$ cat src/rtl/spi_target.sv
// SPI mode-0 peripheral with a UART-style byte-register port.
// SPI inputs are oversampled in the i_clk domain; all SPI actions happen on detected edges.
module spi_target #(
  parameter logic [7:0] IDLE_BYTE = 8'hFF
) (
  input  logic       i_clk,
  input  logic       i_rst_n,
  input  logic       i_cs_n,
  input  logic       i_sclk,
  input  logic       i_copi,
  output logic       o_cipo,
  output logic       o_cipo_oe,
  input  logic       i_en,
  input  logic       i_wr,
  input  logic [3:0] i_addr,
  input  logic [7:0] i_data,
  output logic [7:0] o_data
);

  // [0],[1] form the synchronizer, [2] is the edge-detect history flop
  logic [2:0] cs_sync_q, sclk_sync_q, copi_sync_q;
  logic [1:0] warm_q;
  logic       armed_q, armed_d;
  logic       selected_q, selected_d;
  logic [2:0] bit_cnt_q, bit_cnt_d;
  logic [7:0] rx_shift_q, rx_shift_d;
  logic [7:0] rx_buf_q, rx_buf_d;
  logic       rx_rdy_q, rx_rdy_d;
  logic [7:0] tx_shift_q, tx_shift_d;
  logic [7:0] tx_hold_q, tx_hold_d;
  logic       tx_full_q, tx_full_d;
  logic       overrun_q, overrun_d;
  logic       abort_q, abort_d;
  logic [7:0] o_data_q, o_data_d;

  logic       cs_fall, cs_rise, sclk_rise, sclk_fall;
  logic       rd, rd_rx, rd_stat, wr_tx, reload;
  logic [7:0] rx_byte, rd_data;

  always_ff @(posedge i_clk or negedge i_rst_n) begin
    if (!i_rst_n) begin
      cs_sync_q   <= 3'b111;
      sclk_sync_q <= 3'b000;
      copi_sync_q <= 3'b000;
      warm_q      <= 2'd0;
    end else begin
      cs_sync_q   <= {cs_sync_q[1:0], i_cs_n};
      sclk_sync_q <= {sclk_sync_q[1:0], i_sclk};
      copi_sync_q <= {copi_sync_q[1:0], i_copi};
      if (!warm_q[1]) warm_q <= warm_q + 2'd1;
    end
  end

  // A CS falling edge only counts once CS has been genuinely sampled high after reset,
  // so a CS held low through reset does not look like a fresh select.
  assign cs_fall   = armed_q & cs_sync_q[2] & ~cs_sync_q[1];
  assign cs_rise   = selected_q & ~cs_sync_q[2] & cs_sync_q[1];
  assign sclk_rise = selected_q & ~sclk_sync_q[2] & sclk_sync_q[1];
  assign sclk_fall = selected_q & sclk_sync_q[2] & ~sclk_sync_q[1];

  assign rd      = i_en & ~i_wr;
  assign rd_rx   = rd & (i_addr == 4'd3);
  assign rd_stat = rd & (i_addr == 4'd4);
  assign wr_tx   = i_en & i_wr & (i_addr == 4'd1) & ~tx_full_q;
  assign reload  = cs_fall | (sclk_fall & (bit_cnt_q == 3'd0));
  assign rx_byte = {rx_shift_q[6:0], copi_sync_q[1]};

  always_comb begin
    rd_data = 8'h00;
    case (i_addr)
      4'd0:    rd_data = {7'b0, ~tx_full_q};
      4'd2:    rd_data = {7'b0, rx_rdy_q};
      4'd3:    rd_data = rx_buf_q;
      4'd4:    rd_data = {5'b0, overrun_q, abort_q, selected_q};
      default: rd_data = 8'h00;
    endcase
  end

  always_comb begin
    armed_d    = armed_q | (warm_q[1] & cs_sync_q[1]);
    selected_d = selected_q;
    bit_cnt_d  = bit_cnt_q;
    rx_shift_d = rx_shift_q;
    rx_buf_d   = rx_buf_q;
    rx_rdy_d   = rx_rdy_q;
    tx_shift_d = tx_shift_q;
    tx_hold_d  = tx_hold_q;
    tx_full_d  = tx_full_q;
    overrun_d  = overrun_q;
    abort_d    = abort_q;
    o_data_d   = rd ? rd_data : o_data_q;

    // Clear-on-read first so same-cycle SPI events below take priority
    if (rd_rx) rx_rdy_d = 1'b0;
    if (rd_stat) begin
      overrun_d = 1'b0;
      abort_d   = 1'b0;
    end

    if (cs_fall) begin
      selected_d = 1'b1;
      bit_cnt_d  = 3'd0;
    end
    if (cs_rise) begin
      selected_d = 1'b0;
      bit_cnt_d  = 3'd0;
      if (bit_cnt_q != 3'd0) abort_d = 1'b1;
    end

    if (sclk_rise) begin
      rx_shift_d = rx_byte;
      bit_cnt_d  = bit_cnt_q + 3'd1;
      if (bit_cnt_q == 3'd7) begin
        rx_buf_d = rx_byte;
        rx_rdy_d = 1'b1;
        if (rx_rdy_q && !rd_rx) overrun_d = 1'b1;
      end
    end

    if (sclk_fall && bit_cnt_q != 3'd0) tx_shift_d = {tx_shift_q[6:0], 1'b1};
    if (reload) begin
      tx_shift_d = tx_full_q ? tx_hold_q : IDLE_BYTE;
      tx_full_d  = 1'b0;
    end
    // A write racing a reload lands after it: reload already used the old holding state
    if (wr_tx) begin
      tx_hold_d = i_data;
      tx_full_d = 1'b1;
    end
  end

  always_ff @(posedge i_clk or negedge i_rst_n) begin
    if (!i_rst_n) begin
      armed_q    <= 1'b0;
      selected_q <= 1'b0;
      bit_cnt_q  <= 3'd0;
      rx_shift_q <= 8'h00;
      rx_buf_q   <= 8'h00;
      rx_rdy_q   <= 1'b0;
      tx_shift_q <= IDLE_BYTE;
      tx_hold_q  <= 8'h00;
      tx_full_q  <= 1'b0;
      overrun_q  <= 1'b0;
      abort_q    <= 1'b0;
      o_data_q   <= 8'h00;
    end else begin
      armed_q    <= armed_d;
      selected_q <= selected_d;
      bit_cnt_q  <= bit_cnt_d;
      rx_shift_q <= rx_shift_d;
      rx_buf_q   <= rx_buf_d;
      rx_rdy_q   <= rx_rdy_d;
      tx_shift_q <= tx_shift_d;
      tx_hold_q  <= tx_hold_d;
      tx_full_q  <= tx_full_d;
      overrun_q  <= overrun_d;
      abort_q    <= abort_d;
      o_data_q   <= o_data_d;
    end
  end

  assign o_cipo    = selected_q ? tx_shift_q[7] : 1'b1;
  assign o_cipo_oe = selected_q;
  assign o_data    = o_data_q;

endmodule

$ cat config.mk
export PLATFORM = asap7
export DESIGN_NAME = spi_target
export DESIGN_NICKNAME = d
export VERILOG_FILES = /design/src/rtl/spi_target.sv
export SDC_FILE = /design/constraint.sdc
export NUM_CORES = 1
export LEC_CHECK = 0
export BUFFER_PORTS_ARGS = -buffer_cell BUFx2_ASAP7_75t_R
export CAP_MARGIN = 5
export CELL_PAD_IN_SITES_DETAIL_PLACEMENT = 0
export CELL_PAD_IN_SITES_GLOBAL_PLACEMENT = 1
export CORE_ASPECT_RATIO = 0.9
export CORE_UTILIZATION = 49
export CORNER = TC
export DETAILED_ROUTE_END_ITERATION = 16
export GPL_TIMING_DRIVEN = 0
export PLACE_DENSITY_LB_ADDON = 0.08
export SKIP_LAST_GASP = 1
export SYNTH_ARGS = -nofsm -noshare
export SYNTH_HDL_FRONTEND = slang
export SYNTH_SLANG_ARGS = --single-unit
export TNS_END_PERCENT = 10
$ cat constraint.sdc
# times in ps, capacitances in fF
create_clock -name i_clk -period 297 [get_ports i_clk]
set_clock_uncertainty 20 [all_clocks]
set_input_delay 59.4 -clock i_clk [delete_from_list [all_inputs] [get_ports i_clk]]
set_output_delay 59.4 -clock i_clk [all_outputs]
set_load 0.5 [all_outputs]
$ cat asap7_excerpts/config.mk
# From asap7/config.mk (excerpt)
# The design's config.mk overrides what is set with ?=.
export DONT_USE_CELLS          = *x1p*_ASAP7* *xp*_ASAP7*
export DONT_USE_CELLS          += SDF* ICG*
export MIN_ROUTING_LAYER       ?= M2
export MIN_CLK_ROUTING_LAYER   ?= M4
export MAX_ROUTING_LAYER       ?= M7
$ cat asap7_excerpts/tech.lef
# From asap7/lef/asap7_tech_1x_201209.lef (excerpt)
LAYER M2
  TYPE ROUTING ;
  DIRECTION HORIZONTAL ;
  WIDTH 0.018 ;
  PITCH 0.045 0.036 ;
END M2
LAYER M3
  TYPE ROUTING ;
  DIRECTION VERTICAL ;
  PITCH 0.036 ;
  WIDTH 0.018 ;
END M3
LAYER M4
  TYPE ROUTING ;
  DIRECTION HORIZONTAL ;
  PITCH 0.048 ;
  WIDTH 0.024 ;
END M4
LAYER M5
  TYPE ROUTING ;
  DIRECTION VERTICAL ;
  PITCH 0.048 ;
  WIDTH 0.024 ;
END M5
LAYER M6
  TYPE ROUTING ;
  DIRECTION HORIZONTAL ;
  PITCH 0.064 ;
  WIDTH 0.032 ;
END M6
LAYER M7
  TYPE ROUTING ;
  DIRECTION VERTICAL ;
  PITCH 0.064 ;
  WIDTH 0.032 ;
  TYPE ROUTING ;
  DIRECTION VERTICAL ;
END M7
# From asap7/lef/asap7sc7p5t_28_R_1x_220121a.lef (excerpt)
SITE asap7sc7p5t
  CLASS CORE ;
  SIZE 0.054 BY 0.270 ;
END asap7sc7p5t
$ cat asap7_excerpts/setRC.tcl
# From asap7/setRC.tcl (excerpt)
# kohm/um and fF/um, for estimates until the routed wires are extracted.
set_layer_rc -layer M2 -resistance 4.62311E-02 -capacitance 1.84542E-01
set_layer_rc -layer M3 -resistance 3.63251E-02 -capacitance 1.53955E-01
set_layer_rc -layer M4 -resistance 2.03083E-02 -capacitance 1.89434E-01
set_layer_rc -layer M5 -resistance 1.93005E-02 -capacitance 1.71593E-01
set_layer_rc -layer M6 -resistance 1.18619E-02 -capacitance 1.76146E-01
set_layer_rc -layer M7 -resistance 1.25311E-02 -capacitance 1.47030E-01
set_wire_rc -signal -resistance 3.23151E-02 -capacitance 1.73323E-01
set_wire_rc -clock -resistance 5.13971E-02 -capacitance 1.44549E-01
$ cat asap7_excerpts/cells.lib
/* Parts of the Liberty data used for synthesis and timing (excerpt, values as in the source).
   Cells: for some kinds of gate, the type with the most instances after synthesis of run 1. It also
   covers part of the worst setup path after layout of run 1. Some of that path's arcs have their
   delay table, with only the index points near the path's slews and loads. Of an arc's conditions,
   only those that set its delay on the path are kept. Units and nominal conditions, the same in
   each file, are given once. Everything else is left out. */
/* asap7/lib/NLDM/asap7sc7p5t_AO_RVT_TT_nldm_211120.lib.gz */
library (asap7sc7p5t_AO_RVT_TT_nldm_211120) {
  delay_model : table_lookup;
  capacitive_load_unit (1,ff);
  leakage_power_unit : "1pW";
  time_unit : "1ps";
  voltage_unit : "1V";
  input_threshold_pct_fall : 50;
  input_threshold_pct_rise : 50;
  nom_temperature : 25;
  nom_voltage : 0.7;
  output_threshold_pct_fall : 50;
  output_threshold_pct_rise : 50;
  slew_lower_threshold_pct_fall : 10;
  slew_lower_threshold_pct_rise : 10;
  slew_upper_threshold_pct_fall : 90;
  slew_upper_threshold_pct_rise : 90;
  operating_conditions (PVT_0P7V_25C) {
    process : 1;
    temperature : 25;
    voltage : 0.7;
  }
  lu_table_template (delay_template_7x7_x1) {
    variable_1 : input_net_transition;
    variable_2 : total_output_net_capacitance;
  }
  cell (AOI21x1_ASAP7_75t_R) {
    area : 0.11664;
    pin (Y) {
      direction : output;
      function : "(!A1 * !B) + (!A2 * !B)";
      timing () {
        related_pin : "A2";
        timing_sense : negative_unate;
        timing_type : combinational;
        cell_rise (delay_template_7x7_x1) {
          index_1 ("10, 20, 40");
          index_2 ("0.36, 0.72, 1.44");
          values ( \
            "10.205, 11.6247, 14.4887", \
            "12.4691, 14.1163, 17.1697", \
            "15.6743, 17.6764, 21.3561" \
          );
        }
      }
    }
    pin (A1) {
      direction : input;
      capacitance : 1.11252;
    }
    pin (A2) {
      direction : input;
      capacitance : 0.963289;
    }
    pin (B) {
      direction : input;
      capacitance : 1.13437;
    }
  }
}
/* asap7/lib/NLDM/asap7sc7p5t_INVBUF_RVT_TT_nldm_220122.lib.gz */
library (asap7sc7p5t_INVBUF_RVT_TT_nldm_211120) {
  cell (INVx1_ASAP7_75t_R) {
    area : 0.04374;
    leakage_power () {
      value : 51.1588;
    }
    pin (Y) {
      direction : output;
      function : "!A";
    }
    pin (A) {
      direction : input;
      capacitance : 0.619928;
    }
  }
}
/* asap7/lib/NLDM/asap7sc7p5t_OA_RVT_TT_nldm_211120.lib.gz */
library (asap7sc7p5t_OA_RVT_TT_nldm_211120) {
  lu_table_template (delay_template_7x7_x1) {
    variable_1 : input_net_transition;
    variable_2 : total_output_net_capacitance;
  }
  cell (OAI21x1_ASAP7_75t_R) {
    area : 0.11664;
    pin (Y) {
      direction : output;
      function : "(!A1 * !A2) + (!B)";
      timing () {
        related_pin : "B";
        timing_sense : negative_unate;
        timing_type : combinational;
        when : "(!A1 * A2)";
        cell_fall (delay_template_7x7_x1) {
          index_1 ("20, 40, 80, 160");
          index_2 ("5.76, 11.52");
          values ( \
            "27.5656, 44.0847", \
            "34.3845, 50.7779", \
            "45.1841, 64.108", \
            "59.5788, 85.2036" \
          );
        }
      }
    }
    pin (A1) {
      direction : input;
      capacitance : 1.1124;
    }
    pin (A2) {
      direction : input;
      capacitance : 0.952497;
    }
    pin (B) {
      direction : input;
      capacitance : 1.25069;
    }
  }
}
/* asap7/lib/NLDM/asap7sc7p5t_SEQ_RVT_TT_nldm_220123.lib */
library (asap7sc7p5t_SEQ_RVT_TT_nldm_220123) {
  lu_table_template (delay_template_7x7) {
    variable_1 : input_net_transition;
    variable_2 : total_output_net_capacitance;
  }
  cell (DFFASRHQNx1_ASAP7_75t_R) {
    area : 0.37908;
    leakage_power () {
      value : 288.555;
    }
    pin (QN) {
      direction : output;
      function : "IQN";
      timing () {
        related_pin : "CLK";
        timing_sense : non_unate;
        timing_type : rising_edge;
        cell_fall (delay_template_7x7) {
          index_1 ("20, 40");
          index_2 ("2.88, 5.76");
          values ( \
            "72.3062, 85.7377", \
            "77.9739, 91.4094" \
          );
        }
      }
    }
    pin (CLK) {
      direction : input;
      capacitance : 0.462899;
    }
    pin (D) {
      direction : input;
      capacitance : 0.561679;
    }
    pin (RESETN) {
      direction : input;
      capacitance : 0.73979;
    }
    pin (SETN) {
      direction : input;
      capacitance : 1.07945;
    }
    ff (IQN,IQNN) {
      clear : "!SETN";
      clocked_on : "CLK";
      next_state : "!D";
      preset : "!RESETN";
    }
  }
}
/* asap7/lib/NLDM/asap7sc7p5t_SIMPLE_RVT_TT_nldm_211120.lib.gz */
library (asap7sc7p5t_SIMPLE_RVT_TT_nldm_211120) {
  lu_table_template (delay_template_7x7_x1) {
    variable_1 : input_net_transition;
    variable_2 : total_output_net_capacitance;
  }
  cell (AND2x2_ASAP7_75t_R) {
    area : 0.08748;
    leakage_power () {
      value : 149.786;
    }
    pin (Y) {
      direction : output;
      function : "(A * B)";
    }
    pin (A) {
      direction : input;
      capacitance : 0.483326;
    }
    pin (B) {
      direction : input;
      capacitance : 0.526322;
    }
  }
  cell (NAND3x1_ASAP7_75t_R) {
    area : 0.16038;
    pin (Y) {
      direction : output;
      function : "(!A) + (!B) + (!C)";
      timing () {
        related_pin : "C";
        timing_sense : negative_unate;
        timing_type : combinational;
        cell_rise (delay_template_7x7_x1) {
          index_1 ("40, 80, 160");
          index_2 ("2.88, 5.76, 11.52");
          values ( \
            "36.1532, 47.869, 70.7125", \
            "49.5741, 63.0494, 86.2338", \
            "69.02, 86.9376, 115.85" \
          );
        }
      }
    }
    pin (A) {
      direction : input;
      capacitance : 1.29358;
    }
    pin (B) {
      direction : input;
      capacitance : 1.26033;
    }
    pin (C) {
      direction : input;
      capacitance : 1.208;
    }
  }
}
* Cells and area after synthesis of run 1, for the excerpt's cell types
** Instances and area
- DFFASRHQNx1 :: number 58, total area 21.987 um^2
- INVx1 :: number 29, total area 1.268 um^2
- AND2x2 :: number 26, total area 2.274 um^2
- AOI21x1 :: number 23, total area 2.683 um^2
- OAI21x1 :: number 7, total area 0.816 um^2
- NAND3x1 :: number 1, total area 0.160 um^2
- types not in the excerpt (26) :: number 94, total area 9.973 um^2
- total :: number 238, total area 39.162 um^2

* Slew, load and delay along the final worst setup path of run 1
Loads are pin plus wire capacitance. Wire resistance can move a delay away from a plain table lookup.
** Launch
- Path kind :: reg-to-reg
- Clock arrival at the launching flip-flop :: 60.5 ps
** Arcs
- DFFASRHQNx1 :: timing arc CLK->QN, edges rise->fall, input wire delay 0.0 ps, slew at the input 29.8 ps, fanout 4, load capacitance 4.07 fF, cell delay 80.5 ps, output arrival 141.1 ps
- NAND3x1 :: timing arc C->Y, edges fall->rise, input wire delay 0.2 ps, slew at the input 47.4 ps, fanout 9, load capacitance 6.69 fF, cell delay 53.7 ps, output arrival 195.0 ps
- OAI21x1 :: timing arc B->Y, edges rise->fall, input wire delay 1.5 ps, slew at the input 76.6 ps, fanout 9, load capacitance 9.93 fF, cell delay 56.9 ps, output arrival 253.3 ps
- AO21x1 :: timing arc A1->Y, edges fall->fall, input wire delay 0.9 ps, slew at the input 80.5 ps, fanout 1, load capacitance 1.04 fF, cell delay 38.9 ps, output arrival 293.2 ps
- AOI21x1 :: timing arc A2->Y, edges fall->rise, input wire delay 0.1 ps, slew at the input 13.6 ps, fanout 1, load capacitance 0.70 fF, cell delay 12.4 ps, output arrival 305.7 ps
** End of the path
- Data arrival time :: 305.7 ps
- Data required time :: 319.1 ps
- Slack :: 13.4 ps

==> results of run 1 <==
==> worst max-delay path: cells and delay by family (launching register included) <==
kind	cells	cell delay, ps
AOI/OAI and AO/OA	3	108
DFF	1	81
and+or+nand+nor	1	54
==> logic make-up after synthesis <==
kind of cell / count (synthesis) / synth area share
other: 1 / 0.00112
buffers and inverters: 39 / 0.0592
AO/OA/AOI/OAI: 67 / 0.201
XOR/XNOR: 1 / 0.00410
flip-flops: 58 / 0.561
AND/OR/NAND/NOR: 72 / 0.173
==> worst max-delay path by stage <==
stage | from | endpoint | slack, ps | depth (start not counted)
after floorplan | bit_cnt_q[1]$_DFFE_PN0P_ | overrun_q$_DFF_PN0_ | 26 | 5
after global placement | i_addr[2] | tx_hold_q[3]$_DFFE_PN0P_ | 18 | 7
after detailed placement | bit_cnt_q[1]$_DFFE_PN0P_ | tx_shift_q[1]$_DFFE_PN1P_ | 16 | 4
after CTS | o_cipo_oe$_DFFE_PN0P_ | o_cipo | 13 | 3
after global routing | bit_cnt_q[1]$_DFFE_PN0P_ | tx_shift_q[1]$_DFFE_PN1P_ | 2 | 4
final | bit_cnt_q[1]$_DFFE_PN0P_ | tx_shift_q[1]$_DFFE_PN1P_ | 13 | 4
==> where the power goes <==
group / leakage, µW / total (µW) / switching (µW) / internal, µW
clock network: 0.00249 / 197 / 83.7 / 113
logic: 0.0209 / 130 / 67.8 / 62.6
registers: 0.0101 / 271 / 34.4 / 236
==> through the flow <==
stage	hold slack, ps	power (µW)	instances	setup WS, ps	utilization
after CTS	6.14	601	415	12.6	0.616
final	8.21	598	415	13.4	0.616
after global routing	2.03	621	415	1.91	0.616
after global placement	26.9	403	385	17.9	0.579
after floorplan	12.7	378	295	26.1	-
after detailed placement	27.2	405	385	16.3	0.579
==> sequential cells by signal, summed over array words and instances (netlist names) <==
name,flops
armed_q,1
o_cipo_oe,1
overrun_q,1
tx_full_q,1
bit_cnt_q,3
tx_shift_q,8
sclk_sync_q,3
rx_buf_q,8
o_data,8
rx_rdy_q,1
copi_sync_q,2
abort_q,1
warm_q,2
rx_shift_q,7
tx_hold_q,8
cs_sync_q,3
==> Yosys cell counts (3+ instances only) <==
cell type and instances:
AND2x2 26, AO21x1 10, AOI21x1 23, BUFx3 5, DFFASRHQNx1 58, INVx1 29
NAND2x1 13, NOR2x1 12, OA211x2 7, OA21x2 9, OAI21x1 7, OAI22x1 5
OR2x2 3, OR3x1 3, OR5x1 4
==> timing repair <==
item,CTS,global route
setup buffers,0,0
hold endpoints to repair,11,0
hold buffers,14,0
resized for setup,0,0
==> final cells by class <==
cell class,instances,area share
well taps,62,0.0373
plain buffers,9,0.0205
repair buffers,42,0.0632
tie cells,58,0.0523
clock inverters,1,0.00181
flip-flops and latches,58,0.454
inverters,30,0.0274
multi-input cells,140,0.306
clock buffers,15,0.0382
==> routing by layer <==
layer / part of all wire / wire (µm) / up-vias / track usage
M1: - / - / 962 / -
M2: 0.47 / 289 / 1369 / 0.166
M3: 0.44 / 269 / 70 / 0.118
M4: 0.055 / 34 / 23 / 0.0243
M5: 0.033 / 20 / 0 / 0.0286
M6: 0 / 0 / 0 / 0
M7: 0 / 0 / - / 0
==> results.py, run 1 <==
metrics = {
    "route": {
        "drt-pass1-iter-count": 2,
        "routed_via_density": 5.84,
        "routedWlPerCell_um": 1.48,
        "num_vias": 2424,
        "drt_iter0_markers": 51,
        "ant_nets": 0,
        "drt_wl_total_um": 613,
        "drc": 0,
    },
    "grt": {
        "grt_pass1_vias": 2292,
        "grt_overflow": 0,
        "grtUsageTotal": 0.0677,
        "grt_max_degree": 59,
        "grt_pass1_wl_um": 1040,
    },
    "die": {
        "start_util": 0.498,
        "io_pins": 29,
        "die_w_um": 11.4,
        "core-area_um2": 78.6,
        "die_area_um2": 120,
        "dieHeight_um": 10.5,
        "std_cell_rows": 31,
    },
    "clock_network": {
        "clockBufferDepth": 2,
        "htree_levels": 3,
        "cts.sinks": 58,
        "cts_buffers": 9,
        "root_buffer": "BUFx2",
        "clkTransAtPathRegs_ps": 30,
        "clk_latency_ps": 61,
        "cts_tree": "done",
    },
    "layout": {
        "num-fill-cells": 450,
        "stdcell_area_um2": 48.5,
        "multiInputGateArea_um2": 14.8,
        "seq_area_um2": 22.0,
        "area_delta_synth_final_pct": 23.8,
        "drive_above_1_share": 0.343,
        "final_net_count": 367,
        "n_antenna_cell": 0,
        "most-common-layout-cells": "DFFASRHQNx1, TIEHIx1, BUFx2",
    },
    "power_and_ir_drop": {
        "p_leak_uw": 0.0335,
        "powerDensity_mw_per_mm2": 12300,
        "peakVddDrop_mv": 3.30,
    },
    "synth": {
        "synth_top_cell_area_share": 0.561,
        "yosys_warnings": 1,
        "synth_cells": 238,
        "synth_cell_types": 32,
        "synth_top_area_cell": "DFFASRHQNx1",
        "ys_ff_latch": 58,
        "syn_avg_cell_area_um2": 0.165,
        "synth_seq_area_share": 0.561,
        "synth_flop_cell": "DFFASRHQNx1",
        "async_reset_ff_frac": 1.00,
        "synth_area_um2": 39.2,
        "synth_area_leaders": "DFFASRHQNx1, AOI21x1, AND2x2",
    },
    "setup_path": {
        "crit_arrival_ps": 306,
        "worstPathMaxFanout": 9,
        "path_cells": "NAND3x1 > OAI21x1 > AO21x1 > AOI21x1",
        "reg2reg_to": "tx_shift_q[1]$_DFFE_PN1P_",
        "critical_path.endpoint_type": "flip-flop",
        "rrSetupSlack_ps": 13,
        "r2r.worst_path.cells": 4,
        "rr_startpoint": "bit_cnt_q[1]$_DFFE_PN0P_",
        "worstPathRequired_ps": 319,
        "start_kind": "flip-flop",
        "critPathSlowestCell": "DFFASRHQNx1",
        "max_stage_delay_ps": 81,
        "critical_path_class": "reg -> reg",
    },
    "run": {
        "cap_violations": 0,
    },
    "placement": {
        "port_buffers": 28,
        "dpl-instance-area_um2": 45.5,
        "dpl.hpwl_um": 432,
        "gp_congestion": 0.511,
    },
    "sta": {
        "finalSetupTns_ps": 0,
        "min_period_over_period": 0.955,
        "rsz0062_at_grt": "no",
        "hold_viol": 0,
        "worstMarginPinSlew_ps": 289,
        "timing.slew.headroom": 0.0961,
        "fin_crit_ps": 284,
        "finalSetupViolations": 0,
        "drv_slew": 0,
        "timing.fmax_ghz": 3.53,
    },
    "outcome": {
        "status": "complete, no violations",
    },
    "hold_path": {
        "min_path_cells": 3,
        "min_from": "i_copi",
        "hold-path-endpoint": "copi_sync_q[0]$_DFF_PN0_",
        "hold_path.class": "in -> reg",
    },
}
(Power assumes the default switching activity.)
==> run 2, diff against run 1 <==
- BUFFER_PORTS_ARGS: -buffer_cell BUFx2_ASAP7_75t_R -> not set
- CORE_UTILIZATION: 49 -> 52
- DONT_BUFFER_PORTS: not set -> 1
==> results.py, run 2 (synthesized netlist as in run 1, its figures left out) <==
metrics = {
    "route": {
        "drt-pass1-iter-count": 2,
        "drt_iter0_markers": 50,
        "num_vias": 2410,
        "routed_via_density": 6.06,
        "drc": 0,
        "routedWlPerCell_um": 1.58,
        "drt_wl_total_um": 627,
        "ant_nets": 0,
    },
    "sta": {
        "drv_slew": 0,
        "rsz0062_at_grt": "no",
        "timing.fmax_ghz": 3.52,
        "min_period_over_period": 0.957,
        "hold_viol": 0,
        "hold_ws_ps": 8.94,
        "finalSetupTns_ps": 0,
        "timing.slew.headroom": 0.669,
        "fin_crit_ps": 284,
        "finalSetupViolations": 0,
        "worstMarginPinSlew_ps": 106,
    },
    "outcome": {
        "status": "complete, no violations",
    },
    "die": {
        "dieHeight_um": 10.2,
        "io_pins": 29,
        "core-area_um2": 73.5,
        "die_w_um": 11.1,
        "start_util": 0.533,
        "die_area_um2": 114,
        "std_cell_rows": 30,
    },
    "setup_path": {
        "critical_path.endpoint_type": "flip-flop",
        "rr_startpoint": "bit_cnt_q[1]$_DFFE_PN0P_",
        "r2r.worst_path.cells": 4,
        "rrSetupSlack_ps": 13,
        "crit_path_start": "bit_cnt_q[1]$_DFFE_PN0P_",
        "worstPathRequired_ps": 319,
        "start_kind": "flip-flop",
        "critical_path_class": "reg -> reg",
        "crit_end": "tx_shift_q[1]$_DFFE_PN1P_",
        "crit_arrival_ps": 306,
        "reg2reg_to": "tx_shift_q[1]$_DFFE_PN1P_",
        "worstPathMaxFanout": 9,
    },
    "layout": {
        "fin_cells": 398,
        "most-common-layout-cells": "DFFASRHQNx1, TIEHIx1, BUFx2",
        "multiInputGateArea_um2": 14.8,
        "final_net_count": 354,
        "drive_above_1_share": 0.317,
        "seq_area_um2": 22.0,
        "n_antenna_cell": 0,
        "num-fill-cells": 411,
        "area_delta_synth_final_pct": 20.3,
    },
    "placement": {
        "dpl.hpwl_um": 427,
        "gp_congestion": 0.519,
        "placed_cells": 355,
        "port_buffers": 0,
    },
    "power_and_ir_drop": {
        "p_total_uw": 562,
        "peakVddDrop_mv": 2.70,
        "p_leak_uw": 0.0319,
        "powerDensity_mw_per_mm2": 11900,
    },
    "grt": {
        "grt_pass1_vias": 2168,
        "grtUsageTotal": 0.0741,
        "grt_overflow": 0,
        "grt_pass1_wl_um": 1050,
        "grt_max_degree": 59,
    },
    "hold_path": {
        "min_path_cells": 3,
        "min_from": "i_cs_n",
        "hold_path.class": "in -> reg",
    },
    "run": {
        "cap_violations": 0,
    },
    "clock_network": {
        "cts_tree": "done",
        "cts.sinks": 58,
        "cts_post_setup_buffers_inserted": 0,
        "root_buffer": "BUFx2",
        "cts_buffers": 9,
        "htree_levels": 3,
        "clkTransAtPathRegs_ps": 29,
        "clockBufferDepth": 2,
        "clk_latency_ps": 61,
    },
}
[run 2: cell count changes in the layout (fill, tap and decap cells not counted), sizes merged]
cell | before | now
BUF | 66 | 51
[run 2: power breakdown]
group	switching, µW	internal (µW)
registers	34.7	236
logic	67.0	64.1
clock network	78.0	81.9
total	180	382
[run 2: critical path: stages, from the launching register on]
cell,delay [ps]
DFFASRHQNx1,81
NAND3x1,54
OAI21x1,57
AO21x1,39
AOI21x1,13
[run 2: worst min-delay path by stage]
stage	end	slack [ps]
after CTS	o_data[4]$_DFFE_PN0P_	2
after detailed placement	o_data[6]$_DFFE_PN0P_	19
after floorplan	cs_sync_q[0]$_DFF_PN1_	13
final	cs_sync_q[0]$_DFF_PN1_	9
after global placement	tx_shift_q[5]$_DFFE_PN1P_	18
after global routing	cs_sync_q[0]$_DFF_PN1_	2
[run 2: cell type report]
cell class              instances  area share
inverters                      30      0.0285
clock inverters                 1     0.00155
tie cells                      58      0.0538
clock buffers                  13      0.0300
flip-flops and latches         58       0.467
well taps                      60      0.0371
plain buffers                   9      0.0210
multi-input cells             140       0.314
repair buffers                 29      0.0470
[run 2: layer usage]
metal / global-route usage / vias to the layer above / routed length, µm / part of all wire
M1: - / 934 / - / -
M2: 0.180 / 1354 / 266 / 0.42
M3: 0.131 / 107 / 290 / 0.46
M4: 0.0359 / 15 / 55 / 0.088
M5: 0.0191 / 0 / 15 / 0.024
M6: 0 / 0 / 0 / 0
M7: 0 / - / 0 / 0
[run 2: stage by stage]
step                      utilization  instance area (µm²)  worst slack (ps)
after detailed placement        0.591                 43.4              16.0
final                           0.641                 47.1              12.7
after global placement          0.591                 43.4              18.3
after global routing            0.641                 47.1              2.06
after CTS                       0.639                 47.0              6.75
after floorplan                     -                 41.7              26.1
[run 2: what timing repair did]
item | CTS | global route
hold buffers | 27 | 2
hold endpoints to repair | 69 | 13
endpoints found under the setup margin | 0 | 1
==> run 3, diff against run 2 <==
--- a/config.mk
+++ b/config.mk
@@ -11,3 +11,4 @@
 export CORE_ASPECT_RATIO = 0.9
-export CORE_UTILIZATION = 52
+export CORE_MARGIN = 1
+export CORE_UTILIZATION = 40
 export CORNER = TC
==> constraint.sdc (replaced) <==
# times in ps, capacitances in fF
create_clock -name i_clk -period 297 [get_ports i_clk]
set_clock_uncertainty 20 [all_clocks]
set_input_delay 14.85 -clock i_clk [delete_from_list [all_inputs] [get_ports i_clk]]
set_output_delay 14.85 -clock i_clk [all_outputs]
set_load 0.5 [all_outputs]
==> results.py, run 3 (synthesized netlist as in run 1, its figures left out) <==
metrics = {
    "route": {
        "drc": 0,
        "routed_via_density": 5.89,
        "drt-pass1-iter-count": 2,
        "drt-m2-wl_um": 331,
        "m3_length_um": 334,
        "wl_m4_um": 48,
        "drt_iter0_markers": 68,
        "routedWlPerCell_um": 1.60,
        "num_vias": 2725,
        "drt_wl_total_um": 739,
        "ant_nets": 0,
    },
    "die": {
        "die_area_um2": 142,
        "std_cell_rows": 34,
        "start_util": 0.411,
        "core-area_um2": 95.2,
        "die_w_um": 12.4,
        "dieHeight_um": 11.4,
        "io_pins": 29,
    },
    "grt": {
        "grt_pass1_vias": 2631,
        "grt_overflow": 0,
        "grt_max_degree": 59,
        "grtUsageTotal": 0.0692,
        "grt_pass1_wl_um": 1220,
    },
    "power_and_ir_drop": {
        "powerDensity_mw_per_mm2": 11100,
        "peakVddDrop_mv": 3.26,
        "p_leak_uw": 0.0364,
    },
    "layout": {
        "final_net_count": 409,
        "drive_above_1_share": 0.415,
        "n_antenna_cell": 0,
        "final_core_util": 0.541,
        "area_delta_synth_final_pct": 31.5,
        "stdcell_area_um2": 51.5,
        "layout_commonest_cell": "BUFx2",
        "fin_cells": 463,
        "most-common-layout-cells": "BUFx2, DFFASRHQNx1, TIEHIx1",
        "num-fill-cells": 513,
    },
    "setup_path": {
        "worstPathRequired_ps": 319,
        "crit_arrival_ps": 314,
        "critPathSlowestCell": "DFFASRHQNx1",
        "crit_buf_inv": 0,
        "critical_path_class": "reg -> reg",
        "max_stage_delay_ps": 82,
        "worstPathMaxFanout": 9,
        "critical-path-top-delay-family": "compound AO/OA/AOI/OAI gates",
        "path_cells": "NAND3x1 > OAI21x1 > AO21x1 > AOI21x1",
        "critical_path.endpoint_type": "flip-flop",
        "start_kind": "flip-flop",
    },
    "sta": {
        "timing.slew.headroom": 0.692,
        "hold_viol": 0,
        "rsz0062_at_grt": "yes",
        "setup_ws_ps": 5.41,
        "drv_slew": 0,
        "min_period_over_period": 0.982,
        "fin_crit_ps": 292,
        "hold_ws_ps": 5.34,
        "finalSetupViolations": 0,
        "timing.fmax_ghz": 3.43,
        "worstMarginPinSlew_ps": 98.4,
    },
    "clock_network": {
        "cts_tree": "done",
        "htree_levels": 3,
        "root_buffer": "BUFx2",
        "clockBufferDepth": 2,
        "cts_post_setup_buffers_inserted": 0,
        "clkTransAtPathRegs_ps": 29,
        "cts.sinks": 58,
        "clk_latency_ps": 60,
        "cts_buffers": 9,
    },
    "placement": {
        "pre_cts_slack_ps": 10.2,
        "port_buffers": 0,
        "gp_congestion": 0.527,
        "placed_cells": 363,
        "dpl.hpwl_um": 456,
        "dpl-instance-area_um2": 43.6,
    },
    "hold_path": {
        "hold_path.class": "in -> async",
    },
    "run": {
        "cap_violations": 0,
    },
    "outcome": {
        "status": "complete, no violations",
    },
}
==> run 3: changes by cell type in the layout (fill, tap and decap cells not counted), sizes merged <==
cell | before | now
BUF | 51 | 108
==> run 3: area by class of cell <==
| class | instances | area [µm²] | area share |
|---|---|---|---|
| sequential | 58 | 22.0 | 0.427 |
| multi-input combinational | 140 | 14.8 | 0.288 |
| timing repair buffer | 84 | 6.33 | 0.123 |
| tie | 58 | 2.54 | 0.0493 |
| tap | 68 | 1.98 | 0.0385 |
| clock buffer | 15 | 1.43 | 0.0278 |
| inverter | 30 | 1.34 | 0.0261 |
| buffer | 9 | 0.991 | 0.0193 |
| clock inverter | 1 | 0.0729 | 0.00142 |
==> run 3: worst register-to-register path, stage by stage, from the launching register on <==
cell,delay (ps)
DFFASRHQNx1,82
NAND3x1,55
OAI21x1,60
AO21x1,44
AOI21x1,14
==> run 3: routing by layer <==
| metal | part of all wire | track usage | vias to the layer above |
|---|---|---|---|
| M7 | 0 | 0 | - |
| M4 | 0.065 | 0.0212 | 23 |
| M2 | 0.45 | 0.167 | 1569 |
| M6 | 0 | 0 | 0 |
| M3 | 0.45 | 0.127 | 87 |
| M1 | - | - | 1046 |
| M5 | 0.032 | 0.0266 | 0 |
==> run 3: final timing paths <==
kind,startpoint,endpoint,slack [ps],cells past startpoint
setup / recovery,bit_cnt_q[0]$_DFFE_PN0P_,tx_shift_q[1]$_DFFE_PN1P_,5,4
min in group i_clk,i_data[6],tx_hold_q[6]$_DFFE_PN0P_,6,5
max in group asynchronous,i_rst_n,tx_shift_q[5]$_DFFE_PN1P_,190,5
setup reg to reg,bit_cnt_q[0]$_DFFE_PN0P_,tx_shift_q[1]$_DFFE_PN1P_,5,4
hold / removal,i_rst_n,warm_q[0]$_DFFE_PN0N_,5,5
hold reg to reg,copi_sync_q[0]$_DFF_PN0_,copi_sync_q[1]$_DFF_PN0_,26,1
==> run 3: metrics by stage <==
stage	power, µW	setup TNS (ps)
final	574	0
after global routing	596	-2.55
after CTS	576	0
after detailed placement	393	0
after global placement	392	0
after floorplan	378	0
==> run 3: power by group <==
part | leakage [µW] | internal, µW | switching [µW]
sequential | 0.0101 | 236 | 35.0
combinational | 0.0246 | 72.9 | 71.9
clock | 0.00168 | 77.6 | 80.1
==> run 3: timing repair <==
item / CTS / global route
setup endpoints to repair: 0 / 2
hold buffers: 80 / 4
hold endpoints to repair: 81 / 3
